==> config.mk <==
export PLATFORM = ihp-sg13g2
export DESIGN_NAME = mem_stage_flat
export DESIGN_NICKNAME = d
export VERILOG_FILES = /design/src/rtl/mem_stage_if.sv /design/src/rtl/mem_stage.sv /design/src/flat_wrapper.sv
export SDC_FILE = /design/constraint.sdc
export NUM_CORES = 1
export LEC_CHECK = 0
export ABC_AREA = 1
export BUFFER_PORTS_ARGS = -buffer_cell sg13g2_buf_4
export CAP_MARGIN = 10
export CORE_MARGIN = 30
export CORE_UTILIZATION = 50
export CTS_CLUSTER_DIAMETER = 200
export DETAILED_ROUTE_END_ITERATION = 16
export HOLD_SLACK_MARGIN = 0.03
export PLACE_DENSITY_LB_ADDON = 0.15
export SKIP_LAST_GASP = 1
export SLEW_MARGIN = 20
export SYNTH_ARGS = -nofsm -noshare
export SYNTH_HDL_FRONTEND = slang
export SYNTH_SLANG_ARGS = --single-unit
export TNS_END_PERCENT = 50
==> constraint.sdc <==
create_clock -name clk -period 1.8 [get_ports clk]
set_clock_uncertainty 0.2 [all_clocks]
set_input_delay 0.36 -clock clk [delete_from_list [all_inputs] [get_ports clk]]
set_output_delay 0.36 -clock clk [all_outputs]
set_load 0.05 [all_outputs]
==> src/rtl/mem_stage_if.sv <==
// Data-memory bus between mem_stage (master) and a variable-latency memory (slave).
interface mem_stage_if;
    logic        mem_req;
    logic        mem_we;
    logic [15:0] mem_addr;
    logic [15:0] mem_wdata;
    logic [15:0] mem_rdata;
    logic        mem_ack;

    modport master (
        output mem_req, mem_we, mem_addr, mem_wdata,
        input  mem_rdata, mem_ack
    );

    modport slave (
        input  mem_req, mem_we, mem_addr, mem_wdata,
        output mem_rdata, mem_ack
    );
endinterface

==> src/rtl/mem_stage.sv <==
// Memory-access pipeline stage: passes ALU results through, runs LOAD/STORE on a
// req/ack data memory with a timeout, and presents a registered write-back bundle.
module mem_stage #(
    parameter int MAX_WAIT = 200,
    parameter int WAIT_W   = 8
) (
    input  logic        clk,
    input  logic        reset,
    input  logic        valid_in,
    input  logic [4:0]  control_in,
    input  logic [15:0] result_in,
    input  logic [15:0] store_data,
    input  logic [5:0]  dest_index_in,
    input  logic        write_enable_in,
    output logic        stall,
    mem_stage_if.master mem,
    output logic        wb_valid,
    output logic        wb_en,
    output logic [5:0]  wb_index,
    output logic [15:0] wb_data,
    output logic [4:0]  control_out,
    output logic        mem_error
);
    localparam logic [3:0] OP_NOP   = 4'b0000;
    localparam logic [3:0] OP_LOAD  = 4'b1100;
    localparam logic [3:0] OP_STORE = 4'b1110;
    localparam logic [WAIT_W-1:0] WAIT_LAST = WAIT_W'(MAX_WAIT - 1);

    typedef enum logic {IDLE = 1'b0, ACCESS = 1'b1} state_t;

    state_t            state_reg, state_next;
    logic              mem_req_reg, mem_req_next;
    logic              mem_we_reg, mem_we_next;
    logic [15:0]       mem_addr_reg, mem_addr_next;
    logic [15:0]       mem_wdata_reg, mem_wdata_next;
    logic [WAIT_W-1:0] wait_cnt_reg, wait_cnt_next;
    logic [4:0]        ctrl_lat_reg, ctrl_lat_next;
    logic [5:0]        idx_lat_reg, idx_lat_next;
    logic              wb_valid_reg, wb_valid_next;
    logic              wb_en_reg, wb_en_next;
    logic [5:0]        wb_index_reg, wb_index_next;
    logic [15:0]       wb_data_reg, wb_data_next;
    logic [4:0]        control_out_reg, control_out_next;
    logic              mem_error_reg, mem_error_next;

    logic [3:0] opcode;
    logic       is_mem;
    logic       is_nop;
    logic       timeout;

    assign opcode  = control_in[3:0];
    assign is_mem  = (opcode == OP_LOAD) || (opcode == OP_STORE);
    assign is_nop  = (opcode == OP_NOP);
    assign timeout = (state_reg == ACCESS) && (wait_cnt_reg == WAIT_LAST) && !mem.mem_ack;

    // Held low during reset so upstream never freezes on a half-reset state.
    assign stall = !reset &&
                   (((state_reg == IDLE) && valid_in && is_mem) ||
                    ((state_reg == ACCESS) && !mem.mem_ack && !timeout));

    always_ff @(posedge clk) begin
        if (reset) begin
            state_reg       <= IDLE;
            mem_req_reg     <= 1'b0;
            mem_we_reg      <= 1'b0;
            mem_addr_reg    <= '0;
            mem_wdata_reg   <= '0;
            wait_cnt_reg    <= '0;
            ctrl_lat_reg    <= '0;
            idx_lat_reg     <= '0;
            wb_valid_reg    <= 1'b0;
            wb_en_reg       <= 1'b0;
            wb_index_reg    <= '0;
            wb_data_reg     <= '0;
            control_out_reg <= '0;
            mem_error_reg   <= 1'b0;
        end else begin
            state_reg       <= state_next;
            mem_req_reg     <= mem_req_next;
            mem_we_reg      <= mem_we_next;
            mem_addr_reg    <= mem_addr_next;
            mem_wdata_reg   <= mem_wdata_next;
            wait_cnt_reg    <= wait_cnt_next;
            ctrl_lat_reg    <= ctrl_lat_next;
            idx_lat_reg     <= idx_lat_next;
            wb_valid_reg    <= wb_valid_next;
            wb_en_reg       <= wb_en_next;
            wb_index_reg    <= wb_index_next;
            wb_data_reg     <= wb_data_next;
            control_out_reg <= control_out_next;
            mem_error_reg   <= mem_error_next;
        end
    end

    always_comb begin
        state_next = state_reg;
        case (state_reg)
            IDLE:    if (valid_in && is_mem) state_next = ACCESS;
            ACCESS:  if (mem.mem_ack || timeout) state_next = IDLE;
            default: state_next = IDLE;
        endcase
    end

    always_comb begin
        mem_req_next     = mem_req_reg;
        mem_we_next      = mem_we_reg;
        mem_addr_next    = mem_addr_reg;
        mem_wdata_next   = mem_wdata_reg;
        wait_cnt_next    = wait_cnt_reg;
        ctrl_lat_next    = ctrl_lat_reg;
        idx_lat_next     = idx_lat_reg;
        wb_valid_next    = 1'b0;
        wb_en_next       = 1'b0;
        wb_index_next    = wb_index_reg;
        wb_data_next     = wb_data_reg;
        control_out_next = control_out_reg;
        mem_error_next   = mem_error_reg;
        case (state_reg)
            IDLE: begin
                if (valid_in && is_mem) begin
                    mem_req_next   = 1'b1;
                    mem_we_next    = (opcode == OP_STORE);
                    mem_addr_next  = result_in;
                    mem_wdata_next = store_data;
                    wait_cnt_next  = '0;
                    ctrl_lat_next  = control_in;
                    idx_lat_next   = dest_index_in;
                end else if (valid_in) begin
                    wb_valid_next    = 1'b1;
                    wb_en_next       = write_enable_in && !is_nop;
                    wb_index_next    = dest_index_in;
                    wb_data_next     = result_in;
                    control_out_next = control_in;
                end
            end
            ACCESS: begin
                if (mem.mem_ack) begin
                    mem_req_next     = 1'b0;
                    wb_valid_next    = 1'b1;
                    wb_en_next       = !mem_we_reg;
                    wb_index_next    = idx_lat_reg;
                    wb_data_next     = mem_we_reg ? mem_addr_reg : mem.mem_rdata;
                    control_out_next = ctrl_lat_reg;
                end else if (timeout) begin
                    // Retire as a bubble so the pipeline keeps its one-out-per-in accounting.
                    mem_req_next     = 1'b0;
                    mem_error_next   = 1'b1;
                    wb_valid_next    = 1'b1;
                    wb_index_next    = idx_lat_reg;
                    control_out_next = ctrl_lat_reg;
                end else begin
                    wait_cnt_next = wait_cnt_reg + WAIT_W'(1);
                end
            end
            default: ;
        endcase
    end

    assign mem.mem_req   = mem_req_reg;
    assign mem.mem_we    = mem_we_reg;
    assign mem.mem_addr  = mem_addr_reg;
    assign mem.mem_wdata = mem_wdata_reg;
    assign wb_valid      = wb_valid_reg;
    assign wb_en         = wb_en_reg;
    assign wb_index      = wb_index_reg;
    assign wb_data       = wb_data_reg;
    assign control_out   = control_out_reg;
    assign mem_error     = mem_error_reg;
endmodule
==> src/flat_wrapper.sv <==
// flat-port wrapper written by rule: the top's interface ports become plain ports
module mem_stage_flat 
#(
    parameter int MAX_WAIT = 200,
    parameter int WAIT_W   = 8
)
  (clk, reset, valid_in, control_in, result_in, store_data, dest_index_in, write_enable_in, stall, wb_valid, wb_en, wb_index, wb_data, control_out, mem_error, mem_mem_req, mem_mem_we, mem_mem_addr, mem_mem_wdata, mem_mem_rdata, mem_mem_ack);
  mem_stage_if mem_i ();
  input  logic clk;
  input  logic reset;
  input  logic valid_in;
  input  logic [4:0] control_in;
  input  logic [15:0] result_in;
  input  logic [15:0] store_data;
  input  logic [5:0] dest_index_in;
  input  logic write_enable_in;
  output logic stall;
  output logic wb_valid;
  output logic wb_en;
  output logic [5:0] wb_index;
  output logic [15:0] wb_data;
  output logic [4:0] control_out;
  output logic mem_error;
  output wire logic [$bits(mem_i.mem_req)-1:0] mem_mem_req;
  output wire logic [$bits(mem_i.mem_we)-1:0] mem_mem_we;
  output wire logic [$bits(mem_i.mem_addr)-1:0] mem_mem_addr;
  output wire logic [$bits(mem_i.mem_wdata)-1:0] mem_mem_wdata;
  input wire logic [$bits(mem_i.mem_rdata)-1:0] mem_mem_rdata;
  input wire logic [$bits(mem_i.mem_ack)-1:0] mem_mem_ack;
  assign mem_mem_req = mem_i.mem_req;
  assign mem_mem_we = mem_i.mem_we;
  assign mem_mem_addr = mem_i.mem_addr;
  assign mem_mem_wdata = mem_i.mem_wdata;
  assign mem_i.mem_rdata = mem_mem_rdata;
  assign mem_i.mem_ack = mem_mem_ack;
  mem_stage #(.MAX_WAIT(MAX_WAIT), .WAIT_W(WAIT_W)) u_core (.clk(clk), .reset(reset), .valid_in(valid_in), .control_in(control_in), .result_in(result_in), .store_data(store_data), .dest_index_in(dest_index_in), .write_enable_in(write_enable_in), .stall(stall), .mem(mem_i), .wb_valid(wb_valid), .wb_en(wb_en), .wb_index(wb_index), .wb_data(wb_data), .control_out(control_out), .mem_error(mem_error));
endmodule
==> run_summary.xml, run 1 <==
<?xml version="1.0" encoding="UTF-8"?>
<metrics>
  <group name="timing">
    <metric name="report.final.setup_viol" unit="">0</metric>
    <metric name="timing_hold_violations_final" unit="">0</metric>
    <metric name="final.min_clock_period" unit="ns">1.738</metric>
    <metric name="fanout_violations" unit="">1</metric>
    <metric name="final_cycle_share" unit="">0.9657</metric>
    <metric name="number_of_slew_limit_violations_in_the_final_report" unit="">0</metric>
    <metric name="timing.fmax" unit="GHz">0.5753</metric>
    <metric name="timing.max_slew.rel_slack" unit="">0.9022</metric>
    <metric name="final.setup.worst_slack" unit="ns">0.06166</metric>
    <metric name="worst_margin_slew" unit="ns">0.2453</metric>
  </group>
  <group name="outcome">
    <metric name="status" unit="">finished, violations left</metric>
    <metric name="failed_checks" unit="">max-fanout violations</metric>
  </group>
  <group name="synthesis">
    <metric name="post_synth.cell_area_avg" unit="um2">15.40</metric>
    <metric name="synthesis.area" unit="um2">7793</metric>
    <metric name="synth_most_common_cell" unit="">a21oi_1</metric>
    <metric name="ys_top_cells_by_count" unit="">a21oi_1 (92), dfrbpq_1 (84), inv_1 (74)</metric>
    <metric name="yosys.area.top_type" unit="">dfrbpq_1</metric>
    <metric name="post_synth_num_cell_types" unit="">25</metric>
    <metric name="synth_seq_cells" unit="">84</metric>
    <metric name="synth-warning-count" unit="">1</metric>
    <metric name="synth_top_cells_by_area" unit="">dfrbpq_1 (53%), a21oi_1 (11%), o21ai_1 (5.4%), inv_1 (5.2%), nand2b_1 (3.7%)</metric>
    <metric name="syn-instance-count" unit="">506</metric>
    <metric name="synth_top_cell_area_share" unit="">0.5281</metric>
    <metric name="sequential_area_share_after_synthesis" unit="">0.5281</metric>
    <metric name="synthFlopType" unit="">dfrbpq_1</metric>
  </group>
  <group name="flow_run">
    <metric name="maxCapViolations" unit="">0</metric>
  </group>
  <group name="route">
    <metric name="vias" unit="">4262</metric>
    <metric name="routedLengthmetal2" unit="um">9988</metric>
    <metric name="drtIter0Drc" unit="">274</metric>
    <metric name="wl" unit="um">19700</metric>
    <metric name="metal3_wirelength" unit="um">8499</metric>
    <metric name="detail_route.vias_per_cell" unit="">5.198</metric>
    <metric name="route.metal4.wl" unit="um">1134</metric>
    <metric name="first_pass_iteration_count_of_the_detailed_router" unit="">4</metric>
    <metric name="detailed_route_drc_error_count" unit="">0</metric>
    <metric name="count_of_nets_left_with_antenna_violations_after_detail_routing" unit="">0</metric>
    <metric name="wl_per_cell" unit="um">24.03</metric>
  </group>
  <group name="global_routing">
    <metric name="grt_start_max_net_pins" unit="">17</metric>
    <metric name="grtUsagemetal4" unit="">0.003645</metric>
    <metric name="groute.layer.metal2.usage" unit="">0.1975</metric>
    <metric name="grt_antenna_before_repair" unit="">0</metric>
    <metric name="grt_pass1_vias" unit="">4336</metric>
    <metric name="grt_remaining_overflow" unit="">0</metric>
    <metric name="grt_util_all_layers" unit="">0.07840</metric>
    <metric name="global_route_wire_length_before_repair" unit="um">29840</metric>
    <metric name="grt_busiest_layer" unit="">Metal2</metric>
    <metric name="metal3_track_demand_over_resource" unit="">0.1211</metric>
  </group>
  <group name="place">
    <metric name="placement.setup.worst_slack" unit="ns">0.05668</metric>
    <metric name="post-dp-hpwl" unit="um">15670</metric>
    <metric name="portbufs" unit="">128</metric>
    <metric name="gp_congestion" unit="">0.5569</metric>
  </group>
  <group name="worst_setup_path">
    <metric name="crit_path_max_fanout" unit="">5</metric>
    <metric name="critical_path.startpoint" unit="">u_core.wait_cnt_reg[0]</metric>
    <metric name="critPathSlowestCell" unit="">dfrbpq_1</metric>
    <metric name="startpoint_type" unit="">flop</metric>
    <metric name="critical_path_class" unit="">flop to output port</metric>
    <metric name="timing.critical_path.required" unit="ns">1.24</metric>
    <metric name="critPathBufInv" unit="">1</metric>
    <metric name="max_stage_delay" unit="ns">0.20</metric>
    <metric name="critical_path.cell_chain" unit="">nand2_2 &gt; nor2b_2 &gt; nand3_1 &gt; a21oi_2 &gt; nor2_1 &gt; buf_4</metric>
    <metric name="worst_setup_path_end_kind" unit="">output port</metric>
    <metric name="critPathTopFamily" unit="">simple AND/OR/NAND/NOR gates</metric>
    <metric name="r2r-start" unit="">u_core.state_reg</metric>
    <metric name="worstPathArrival" unit="ns">1.18</metric>
  </group>
  <group name="clock_network">
    <metric name="cts_max_path_buffers" unit="">2</metric>
    <metric name="cts_buffers" unit="">17</metric>
    <metric name="insertion_delay" unit="ns">0.33</metric>
    <metric name="cts-htree-levels" unit="">4</metric>
    <metric name="clkSinkCount" unit="">84</metric>
    <metric name="worst_setup_hold_path_clk_slew" unit="ns">0.03</metric>
    <metric name="tritoncts" unit="">built</metric>
    <metric name="cts_root_buf" unit="">buf_4</metric>
  </group>
  <group name="die">
    <metric name="start_util" unit="">0.5182</metric>
    <metric name="die-height" unit="um">184.8</metric>
    <metric name="core_area" unit="um2">15040</metric>
    <metric name="placement_rows" unit="">32</metric>
    <metric name="num_tap_cells" unit="">0</metric>
    <metric name="top_level_ports" unit="">129</metric>
    <metric name="die_area" unit="um2">34170</metric>
    <metric name="die_w" unit="um">184.8</metric>
  </group>
  <group name="final_layout">
    <metric name="register_area" unit="um2">4117</metric>
    <metric name="insertedDiodeCount" unit="">0</metric>
    <metric name="fillerInstances" unit="">633</metric>
    <metric name="multi_input_combinational_cell_area" unit="um2">2883</metric>
    <metric name="nets_final" unit="">874</metric>
    <metric name="flow.area_growth_from_synthesis" unit="%">47.82</metric>
    <metric name="post_route_cells_drive_above_1_share" unit="">0.2354</metric>
  </group>
  <group name="hold_path">
    <metric name="worst_hold_startpoint" unit="">u_core.mem_error</metric>
    <metric name="hold_path.class" unit="">flop to flop</metric>
  </group>
  <group name="power">
    <metric name="p_leak" unit="nW">315.8</metric>
    <metric name="post_layout_total_power" unit="mW">4.401</metric>
    <metric name="power.ir.vdd_worst" unit="V">0.007314</metric>
    <metric name="power_density" unit="nW/um2">382.0</metric>
  </group>
</metrics>
-- final cells by class --
| cell class | count | share of cell area |
|---|---|---|
| timing repair buffer | 232 | 0.2604 |
| inverter | 79 | 0.03938 |
| multi-input combinational | 312 | 0.2503 |
| clock buffer | 17 | 0.03402 |
| clock inverter | 12 | 0.005670 |
| sequential | 84 | 0.3574 |
| tie | 84 | 0.05292 |
-- per-layer routing --
layer / part of all wire / up-vias
Metal1: - / 2235
Metal2: 0.51 / 1892
Metal3: 0.43 / 129
Metal4: 0.058 / 6
Metal5: 0.0041 / -
-- logic make-up (layout without fill, tap and decap cells) --
group | after synthesis | after routing | share of synthesized area
buffers and inverters | 109 | 340 | 0.1018
AOI/OAI and AO/OA | 154 | 154 | 0.1829
and+or+nand+nor | 158 | 158 | 0.1863
other | 1 | 84 | 0.0009314
DFF | 84 | 84 | 0.5281
-- power breakdown --
group	switching [mW]	internal [mW]
Sequential	0.0317	2.62
Combinational	0.309	0.262
Clock	0.491	0.689
-- worst min-delay path, cell delays in order (launching register included) --
cell and delay [ns]:
dfrbpq_1 0.18, inv_1 0.03, a21oi_1 0.05
-- through the flow --
stage	area [um2]	TNS [ns]	util	instances	hold slack [ns]
2_1_floorplan	8395	0	-	589	0.06492
3_3_place_gp	10310	0	0.6857	741	0.08321
3_5_place_dp	10310	0	0.6857	741	0.08892
4_1_cts	11470	0	0.7628	814	0.09903
5_1_grt	11520	-0.04492	0.7660	820	0.1114
6_report	11520	0	0.7660	820	0.09939
-- final timing paths --
| path | slack (ns) | depth (start not counted) | end |
|---|---|---|---|
| min | 0.1 | 2 | u_core.mem_error |
| min reg2reg | 0.1 | 2 | u_core.mem_error |
| max reg2reg | 0.26 | 8 | u_core.mem.mem_wdata[12] |
| max | 0.06 | 6 | stall |
-- placed cells by master, fill, tap and decap left out, drive strengths merged --
cell / Yosys / layout
nand2b: 32 / 32
o21ai: 46 / 46
buf: 30 / 207
and3: 1 / 1
tiehi: 1 / 84
nor2b: 13 / 13
nor3: 14 / 14
nand2: 44 / 44
dfrbpq: 84 / 84
nand4: 2 / 2
inv: 79 / 91
nor2: 48 / 48
a21oi: 92 / 92
dlygate4sd3: 0 / 42
a22oi: 16 / 16
nand3: 4 / 4
-- what timing repair did --
item / in CTS / in global routing
setup buffers: 2 / 6
hold buffers: 42 / 0
resized for setup: 1 / 1
pin swaps: 0 / 2
setup endpoints to repair: 1 / 1
endpoints found under the hold margin: 43 / 0
Power figures use the tool's default switching activity.
==> inputs of run 2 (changes only) <==
ABC_AREA = default   (was 1)
==> run_summary.xml, run 2 <==
<?xml version="1.0" encoding="UTF-8"?>
<metrics>
  <group name="outcome">
    <metric name="status" unit="">finished, violations left</metric>
    <metric name="failed_checks" unit="">max-fanout violations</metric>
  </group>
  <group name="timing">
    <metric name="worst_margin_slew" unit="ns">0.3134</metric>
    <metric name="final_cycle_share" unit="">0.9612</metric>
    <metric name="timing_hold_violations_final" unit="">0</metric>
    <metric name="number_of_slew_limit_violations_in_the_final_report" unit="">0</metric>
    <metric name="final.setup.worst_slack" unit="ns">0.06985</metric>
    <metric name="final.min_clock_period" unit="ns">1.730</metric>
    <metric name="rsz0062_at_grt" unit="">true</metric>
    <metric name="fanout_violations" unit="">1</metric>
    <metric name="fin_setup_tns" unit="ns">0</metric>
    <metric name="timing.max_slew.rel_slack" unit="">0.8750</metric>
    <metric name="timing.fmax" unit="GHz">0.5780</metric>
    <metric name="report.final.setup_viol" unit="">0</metric>
  </group>
  <group name="clock_network">
    <metric name="cts_root_buf" unit="">buf_4</metric>
    <metric name="tritoncts" unit="">built</metric>
    <metric name="cts_buffers" unit="">17</metric>
    <metric name="cts_max_path_buffers" unit="">2</metric>
    <metric name="insertion_delay" unit="ns">0.33</metric>
    <metric name="worst_setup_hold_path_clk_slew" unit="ns">0.04</metric>
    <metric name="clkSinkCount" unit="">84</metric>
    <metric name="cts-htree-levels" unit="">4</metric>
  </group>
  <group name="worst_setup_path">
    <metric name="critical_path_class" unit="">flop to output port</metric>
    <metric name="worstPathArrival" unit="ns">1.17</metric>
    <metric name="critical_path.cell_chain" unit="">nor2b_2 &gt; nand4_1 &gt; a21oi_2 &gt; nor2_2 &gt; buf_8</metric>
    <metric name="worst_setup_path_end_kind" unit="">output port</metric>
    <metric name="crit_path_max_fanout" unit="">5</metric>
    <metric name="setup.reg_to_reg.worst_slack" unit="ns">0.17</metric>
    <metric name="stages_on_the_worst_setup_path" unit="">5</metric>
    <metric name="max_stage_delay" unit="ns">0.23</metric>
    <metric name="critPathBufInv" unit="">1</metric>
    <metric name="r2r-start" unit="">u_core.state_reg</metric>
    <metric name="timing.critical_path.required" unit="ns">1.24</metric>
    <metric name="worst-r2r-cell-count" unit="">7</metric>
    <metric name="critical_path.reg2reg.endpoint" unit="">u_core.ctrl_lat_reg[4]</metric>
    <metric name="critPathTopFamily" unit="">simple AND/OR/NAND/NOR gates</metric>
    <metric name="startpoint_type" unit="">flop</metric>
    <metric name="critPathSlowestCell" unit="">dfrbpq_1</metric>
  </group>
  <group name="power">
    <metric name="p_clk_frac" unit="">0.273</metric>
    <metric name="net_sw_power" unit="mW">0.7945</metric>
    <metric name="internal_power" unit="mW">3.534</metric>
    <metric name="p_sw_frac" unit="">0.1836</metric>
    <metric name="p_leak" unit="nW">311.3</metric>
    <metric name="power_density" unit="nW/um2">384.3</metric>
    <metric name="power.ir.vdd_worst" unit="V">0.01074</metric>
    <metric name="comb_power_share" unit="">0.120</metric>
    <metric name="seq_power_share" unit="">0.607</metric>
  </group>
  <group name="global_routing">
    <metric name="grt_util_all_layers" unit="">0.07657</metric>
    <metric name="grt_pass1_vias" unit="">4106</metric>
    <metric name="grt_start_max_net_pins" unit="">17</metric>
    <metric name="grt_remaining_overflow" unit="">0</metric>
    <metric name="global_route_wire_length_before_repair" unit="um">29050</metric>
    <metric name="grt_antenna_before_repair" unit="">0</metric>
  </group>
  <group name="route">
    <metric name="detailed_route_drc_error_count" unit="">0</metric>
    <metric name="drtIter0Drc" unit="">208</metric>
    <metric name="wl_per_cell" unit="um">24.49</metric>
    <metric name="vias" unit="">4002</metric>
    <metric name="wl" unit="um">19030</metric>
    <metric name="count_of_nets_left_with_antenna_violations_after_detail_routing" unit="">0</metric>
    <metric name="detail_route.vias_per_cell" unit="">5.151</metric>
    <metric name="first_pass_iteration_count_of_the_detailed_router" unit="">4</metric>
  </group>
  <group name="synthesis">
    <metric name="post_synth_num_cell_types" unit="">27</metric>
    <metric name="syn-instance-count" unit="">480</metric>
    <metric name="sequential_area_share_after_synthesis" unit="">0.5465</metric>
    <metric name="synth_top_cells_by_area" unit="">dfrbpq_1 (55%), a21oi_1 (13%), nand2_1 (11%), nor2_1 (3.9%), buf_1 (2.9%)</metric>
    <metric name="synth_top_cell_area_share" unit="">0.5465</metric>
    <metric name="main_combinational_cell_family_by_area_after_synthesis" unit="">simple AND/OR/NAND/NOR gates</metric>
    <metric name="ys_top_cells_by_count" unit="">nand2_1 (118), a21oi_1 (108), dfrbpq_1 (84)</metric>
    <metric name="synth.mux.area_fraction" unit="">0</metric>
    <metric name="synthesis.area" unit="um2">7530</metric>
    <metric name="synthFlopType" unit="">dfrbpq_1</metric>
    <metric name="yosys.area.top_type" unit="">dfrbpq_1</metric>
    <metric name="synth_seq_cells" unit="">84</metric>
    <metric name="post_synth.cell_area_avg" unit="um2">15.69</metric>
    <metric name="post_synth_and_or_nand_nor_area_fraction" unit="">0.2574</metric>
    <metric name="synth-compound-area-share" unit="">0.1390</metric>
    <metric name="synth-warning-count" unit="">1</metric>
    <metric name="synthXorXnorAreaFrac" unit="">0.009639</metric>
    <metric name="synth_most_common_cell" unit="">nand2_1</metric>
  </group>
  <group name="final_layout">
    <metric name="post_route_cells_drive_above_1_share" unit="">0.2265</metric>
    <metric name="nets_final" unit="">831</metric>
    <metric name="layout_commonest_cell" unit="">buf_4</metric>
    <metric name="flow.area_growth_from_synthesis" unit="%">49.59</metric>
    <metric name="fin_util" unit="">0.7608</metric>
    <metric name="finalInstanceArea" unit="um2">11260</metric>
    <metric name="layout.cells.most_common_list" unit="">buf_4 (131), nand2_1 (118), a21oi_1 (107)</metric>
    <metric name="insertedDiodeCount" unit="">0</metric>
  </group>
  <group name="place">
    <metric name="portbufs" unit="">128</metric>
    <metric name="placement.cell_area" unit="um2">10070</metric>
    <metric name="gp_congestion" unit="">0.5742</metric>
    <metric name="placement.setup.worst_slack" unit="ns">0.09440</metric>
    <metric name="post-dp-hpwl" unit="um">14700</metric>
  </group>
  <group name="hold_path">
    <metric name="whs_path_depth" unit="">3</metric>
    <metric name="worst_hold_startpoint" unit="">control_in[0]</metric>
    <metric name="hold_path.class" unit="">input pin to flop</metric>
    <metric name="worst_hold_path.endpoint" unit="">u_core.wb_en</metric>
  </group>
  <group name="die">
    <metric name="die_w" unit="um">182.7</metric>
    <metric name="num_tap_cells" unit="">0</metric>
    <metric name="top_level_ports" unit="">129</metric>
    <metric name="start_util" unit="">0.5086</metric>
    <metric name="placement_rows" unit="">32</metric>
    <metric name="die_area" unit="um2">33380</metric>
    <metric name="die-height" unit="um">182.7</metric>
    <metric name="core_area" unit="um2">14810</metric>
  </group>
  <group name="flow_run">
    <metric name="maxCapViolations" unit="">0</metric>
  </group>
</metrics>
run 2: cell types whose count changed after synthesis, moves of 5 or more:
cell	previous run	this run
a21oi_1	92	108
a22oi_1	16	2
and2_1	0	22
buf_1	16	30
inv_1	74	4
nand2_1	38	118
nand2_2	6	0
nand2b_1	32	2
nor2_2	11	1
nor2b_1	3	20
nor2b_2	10	0
o21ai_1	46	5
xor2_1	0	5
run 2: layout make-up:
class / count / area (um2)
tie cells: 84 / 609.6
clock inverters: 12 / 65.32
flip-flops and latches: 84 / 4121
multi-input cells: 353 / 3079
fillers: 641 / 3542
inverters: 5 / 29.03
clock buffers: 17 / 391.9
repair buffers: 222 / 2968
run 2: worst max path at each step:
| stage | endpoint | slack, ns | startpoint |
|---|---|---|---|
| global placement | stall | 0.11 | valid_in |
| CTS | stall | 0.02 | u_core.wait_cnt_reg[0] |
| global route | stall | -0.03 | u_core.wait_cnt_reg[1] |
| finish | stall | 0.07 | u_core.wait_cnt_reg[6] |
| floorplan | stall | 0.11 | valid_in |
| detailed placement | u_core.mem.mem_addr[7] | 0.09 | valid_in |
run 2: logic make-up (layout without fill, tap and decap cells):
kind of cell	Yosys count	in the layout
AOI/OAI and AO/OA	115	115
DFF	84	84
and+or+nand+nor	233	233
other	1	84
buffers and inverters	42	256
xor gates and xnor gates	5	5
run 2: per-layer routing:
layer,routed length [um],track usage,part of all wire,up-vias
Metal5,0,0,0,-
Metal2,10890,0.2028,0.57,1783
Metal1,-,-,-,2148
Metal3,7824,0.1134,0.41,71
Metal4,315,0,0.017,0
run 2: power by group through the flow:
stage	clock (mW)	combinational, mW	sequential, mW
detailed placement	0	0.458	2.65
floorplan	0	0.159	2.75
CTS	1.20	0.515	2.63
finish	1.18	0.519	2.63
global placement	0	0.451	2.65
global route	1.27	0.561	2.63
run 2: what timing repair did:
| item | 4_1_cts | 5_1_grt |
|---|---|---|
| endpoints found under the setup margin | 1 | 5 |
| pin swaps | 0 | 3 |
| setup buffers | 0 | 4 |
| resized for setup | 1 | 8 |
| endpoints found under the hold margin | 39 | 1 |
| hold buffers | 40 | 1 |
run 2: through the flow:
| step | std cells | power (mW) | hold WS (ns) |
|---|---|---|---|
| finish | 777 | 4.328 | 0.06318 |
| global route | 777 | 4.464 | 0.04970 |
| CTS | 772 | 4.346 | 0.03248 |
| detailed placement | 703 | 3.112 | 0.06321 |
| global placement | 703 | 3.104 | 0.06349 |
| floorplan | 563 | 2.905 | 0.05340 |
run 2: worst min-delay path: stages:
cell and delay (ns):
buf_4 0.06, o21ai_1 0.09, a21oi_1 0.05
==> inputs of run 3 (changes only) <==
CORE_MARGIN = default   (was 30)
CORE_UTILIZATION = 35   (was 50)
PLACE_DENSITY_LB_ADDON = default   (was 0.15)
==> run_summary.xml, run 3 (synthesis results as in run 2) <==
<?xml version="1.0" encoding="UTF-8"?>
<metrics>
  <group name="outcome">
    <metric name="status" unit="">finished, violations left</metric>
    <metric name="failed_checks" unit="">max-fanout violations</metric>
  </group>
  <group name="worst_setup_path">
    <metric name="max_stage_delay" unit="ns">0.20</metric>
    <metric name="startpoint_type" unit="">flop</metric>
    <metric name="worst_setup_path_end_kind" unit="">output port</metric>
    <metric name="critical_path.cell_chain" unit="">and3_2 &gt; nand4_1 &gt; a21oi_2 &gt; nor2_1 &gt; buf_4</metric>
    <metric name="timing.critical_path.required" unit="ns">1.24</metric>
    <metric name="crit_path_max_fanout" unit="">4</metric>
    <metric name="worst-r2r-cell-count" unit="">7</metric>
    <metric name="worstPathArrival" unit="ns">1.11</metric>
    <metric name="critPathSlowestCell" unit="">dfrbpq_1</metric>
    <metric name="critical_path_class" unit="">flop to output port</metric>
  </group>
  <group name="die">
    <metric name="num_tap_cells" unit="">0</metric>
    <metric name="start_util" unit="">0.3581</metric>
    <metric name="top_level_ports" unit="">129</metric>
    <metric name="die-height" unit="um">181.7</metric>
    <metric name="die_w" unit="um">181.7</metric>
    <metric name="placement_rows" unit="">38</metric>
    <metric name="die_area" unit="um2">33010</metric>
    <metric name="core_area" unit="um2">21030</metric>
  </group>
  <group name="power">
    <metric name="seq_power_share" unit="">0.520</metric>
    <metric name="net_sw_power" unit="mW">0.8977</metric>
    <metric name="p_clk_frac" unit="">0.386</metric>
    <metric name="p_leak" unit="nW">686.7</metric>
    <metric name="internal_power" unit="mW">4.165</metric>
    <metric name="power_density" unit="nW/um2">452.6</metric>
    <metric name="power.ir.vdd_worst" unit="V">0.01056</metric>
    <metric name="post_layout_total_power" unit="mW">5.063</metric>
    <metric name="p_sw_frac" unit="">0.1773</metric>
    <metric name="comb_power_share" unit="">0.093</metric>
  </group>
  <group name="hold_path">
    <metric name="hold_path.class" unit="">input pin to flop</metric>
    <metric name="whs_path_depth" unit="">2</metric>
  </group>
  <group name="route">
    <metric name="vias" unit="">3801</metric>
    <metric name="drtIter0Drc" unit="">175</metric>
    <metric name="first_pass_iteration_count_of_the_detailed_router" unit="">4</metric>
    <metric name="route.metal4.wl" unit="um">252</metric>
    <metric name="count_of_nets_left_with_antenna_violations_after_detail_routing" unit="">0</metric>
    <metric name="metal3_wirelength" unit="um">7633</metric>
    <metric name="detailed_route_drc_error_count" unit="">0</metric>
    <metric name="detail_route.vias_per_cell" unit="">5.015</metric>
    <metric name="wl" unit="um">16940</metric>
    <metric name="routedLengthmetal2" unit="um">9054</metric>
    <metric name="wl_per_cell" unit="um">22.35</metric>
  </group>
  <group name="timing">
    <metric name="worst_margin_slew" unit="ns">0.4091</metric>
    <metric name="timing.max_slew.rel_slack" unit="">0.8369</metric>
    <metric name="fin_setup_tns" unit="ns">0</metric>
    <metric name="rsz0062_at_grt" unit="">false</metric>
    <metric name="final_cycle_share" unit="">0.9304</metric>
    <metric name="timing_hold_violations_final" unit="">0</metric>
    <metric name="timing.fmax" unit="GHz">0.5971</metric>
    <metric name="number_of_slew_limit_violations_in_the_final_report" unit="">0</metric>
    <metric name="final.min_clock_period" unit="ns">1.675</metric>
    <metric name="report.final.setup_viol" unit="">0</metric>
    <metric name="fanout_violations" unit="">1</metric>
  </group>
  <group name="final_layout">
    <metric name="fillerInstances" unit="">1222</metric>
    <metric name="post_route_cells_drive_above_1_share" unit="">0.2216</metric>
    <metric name="layout.cells.most_common_list" unit="">buf_4 (130), nand2_1 (118), a21oi_1 (107)</metric>
    <metric name="flow.area_growth_from_synthesis" unit="%">48.58</metric>
    <metric name="multi_input_combinational_cell_area" unit="um2">3066</metric>
    <metric name="layout_commonest_cell" unit="">buf_4</metric>
    <metric name="register_area" unit="um2">4117</metric>
    <metric name="fin_cells" unit="">758</metric>
    <metric name="nets_final" unit="">812</metric>
    <metric name="insertedDiodeCount" unit="">0</metric>
  </group>
  <group name="clock_network">
    <metric name="cts_max_path_buffers" unit="">2</metric>
    <metric name="cts_root_buf" unit="">buf_8</metric>
    <metric name="tritoncts" unit="">built</metric>
    <metric name="cts-htree-levels" unit="">4</metric>
    <metric name="insertion_delay" unit="ns">0.29</metric>
    <metric name="cts_buffers" unit="">17</metric>
    <metric name="clkSinkCount" unit="">84</metric>
    <metric name="worst_setup_hold_path_clk_slew" unit="ns">0.03</metric>
  </group>
  <group name="place">
    <metric name="post-dp-hpwl" unit="um">13700</metric>
    <metric name="gp_congestion" unit="">0.5531</metric>
    <metric name="post-place-cells" unit="">711</metric>
    <metric name="portbufs" unit="">128</metric>
  </group>
  <group name="flow_run">
    <metric name="maxCapViolations" unit="">0</metric>
  </group>
  <group name="global_routing">
    <metric name="grt_antenna_before_repair" unit="">0</metric>
    <metric name="grt_remaining_overflow" unit="">0</metric>
    <metric name="grt_start_max_net_pins" unit="">17</metric>
    <metric name="grt_pass1_vias" unit="">3943</metric>
    <metric name="global_route_wire_length_before_repair" unit="um">26500</metric>
    <metric name="grt_util_all_layers" unit="">0.07037</metric>
  </group>
</metrics>
[run 3: changes by cell type in the layout (fill, tap and decap cells not counted), sizes merged]
cell	previous run	this run
buf	198	206
dlygate4sd3	41	14
[run 3: critical path, delay by kind of cell (launching register included)]
family	cells	cell delay, ns
AO/OA/AOI/OAI	1	0.13
AND/OR/NAND/NOR	3	0.38
buffers and inverters	1	0.11
flip-flops	1	0.20
[run 3: worst paths after layout]
kind / start / to / slack, ns
max: u_core.wait_cnt_reg[1] / stall / 0.13
min: reset / u_core.idx_lat_reg[5] / 0.04
max reg2reg: u_core.wait_cnt_reg[1] / u_core.wb_index[2] / 0.23
min reg2reg: u_core.ctrl_lat_reg[0] / u_core.ctrl_lat_reg[0] / 0.09
[run 3: per-stage QoR]
step                      area (um2)  hold WS, ns  utilization  setup slack, ns
final                          11190      0.04068       0.5320           0.1253
after global routing           11190      0.03009       0.5320          0.03188
after CTS                      11060      0.03033       0.5258          0.03907
after detailed placement       10100      0.07384       0.4805          0.07833
after global placement         10100      0.06587       0.4805          0.08230
after floorplan                 8132      0.05340            -           0.1054
[run 3: final cells by class]
| cell class | instances | area share |
|---|---|---|
| Clock buffer | 17 | 0.06698 |
| Clock inverter | 12 | 0.005838 |
| Inverter | 5 | 0.002595 |
| Multi-Input combinational cell | 353 | 0.2741 |
| Sequential cell | 84 | 0.3680 |
| Tie cell | 84 | 0.05449 |
| Timing Repair Buffer | 203 | 0.2280 |
[run 3: power by group through the flow]
stage	Combinational (mW)	Sequential (mW)	Clock, mW
final	0.472	2.63	1.96
after global routing	0.513	2.64	2.07
after CTS	0.466	2.64	2.00
after detailed placement	0.453	2.66	0
after global placement	0.450	2.66	0
after floorplan	0.159	2.75	0
[run 3: layer usage]
layer | part of all wire | global-route usage | vias to the layer above
Metal1 | - | - | 2109
Metal2 | 0.53 | 0.1761 | 1644
Metal3 | 0.45 | 0.1123 | 48
Metal4 | 0.015 | 0 | 0
Metal5 | 0 | 0 | -
[run 3: repair_timing]
item,CTS,global route
endpoints found under the setup margin,1,1
pin swaps,1,2
endpoints found under the hold margin,8,6
hold buffers,8,6
gates resized for setup,0,3
setup buffers,1,3
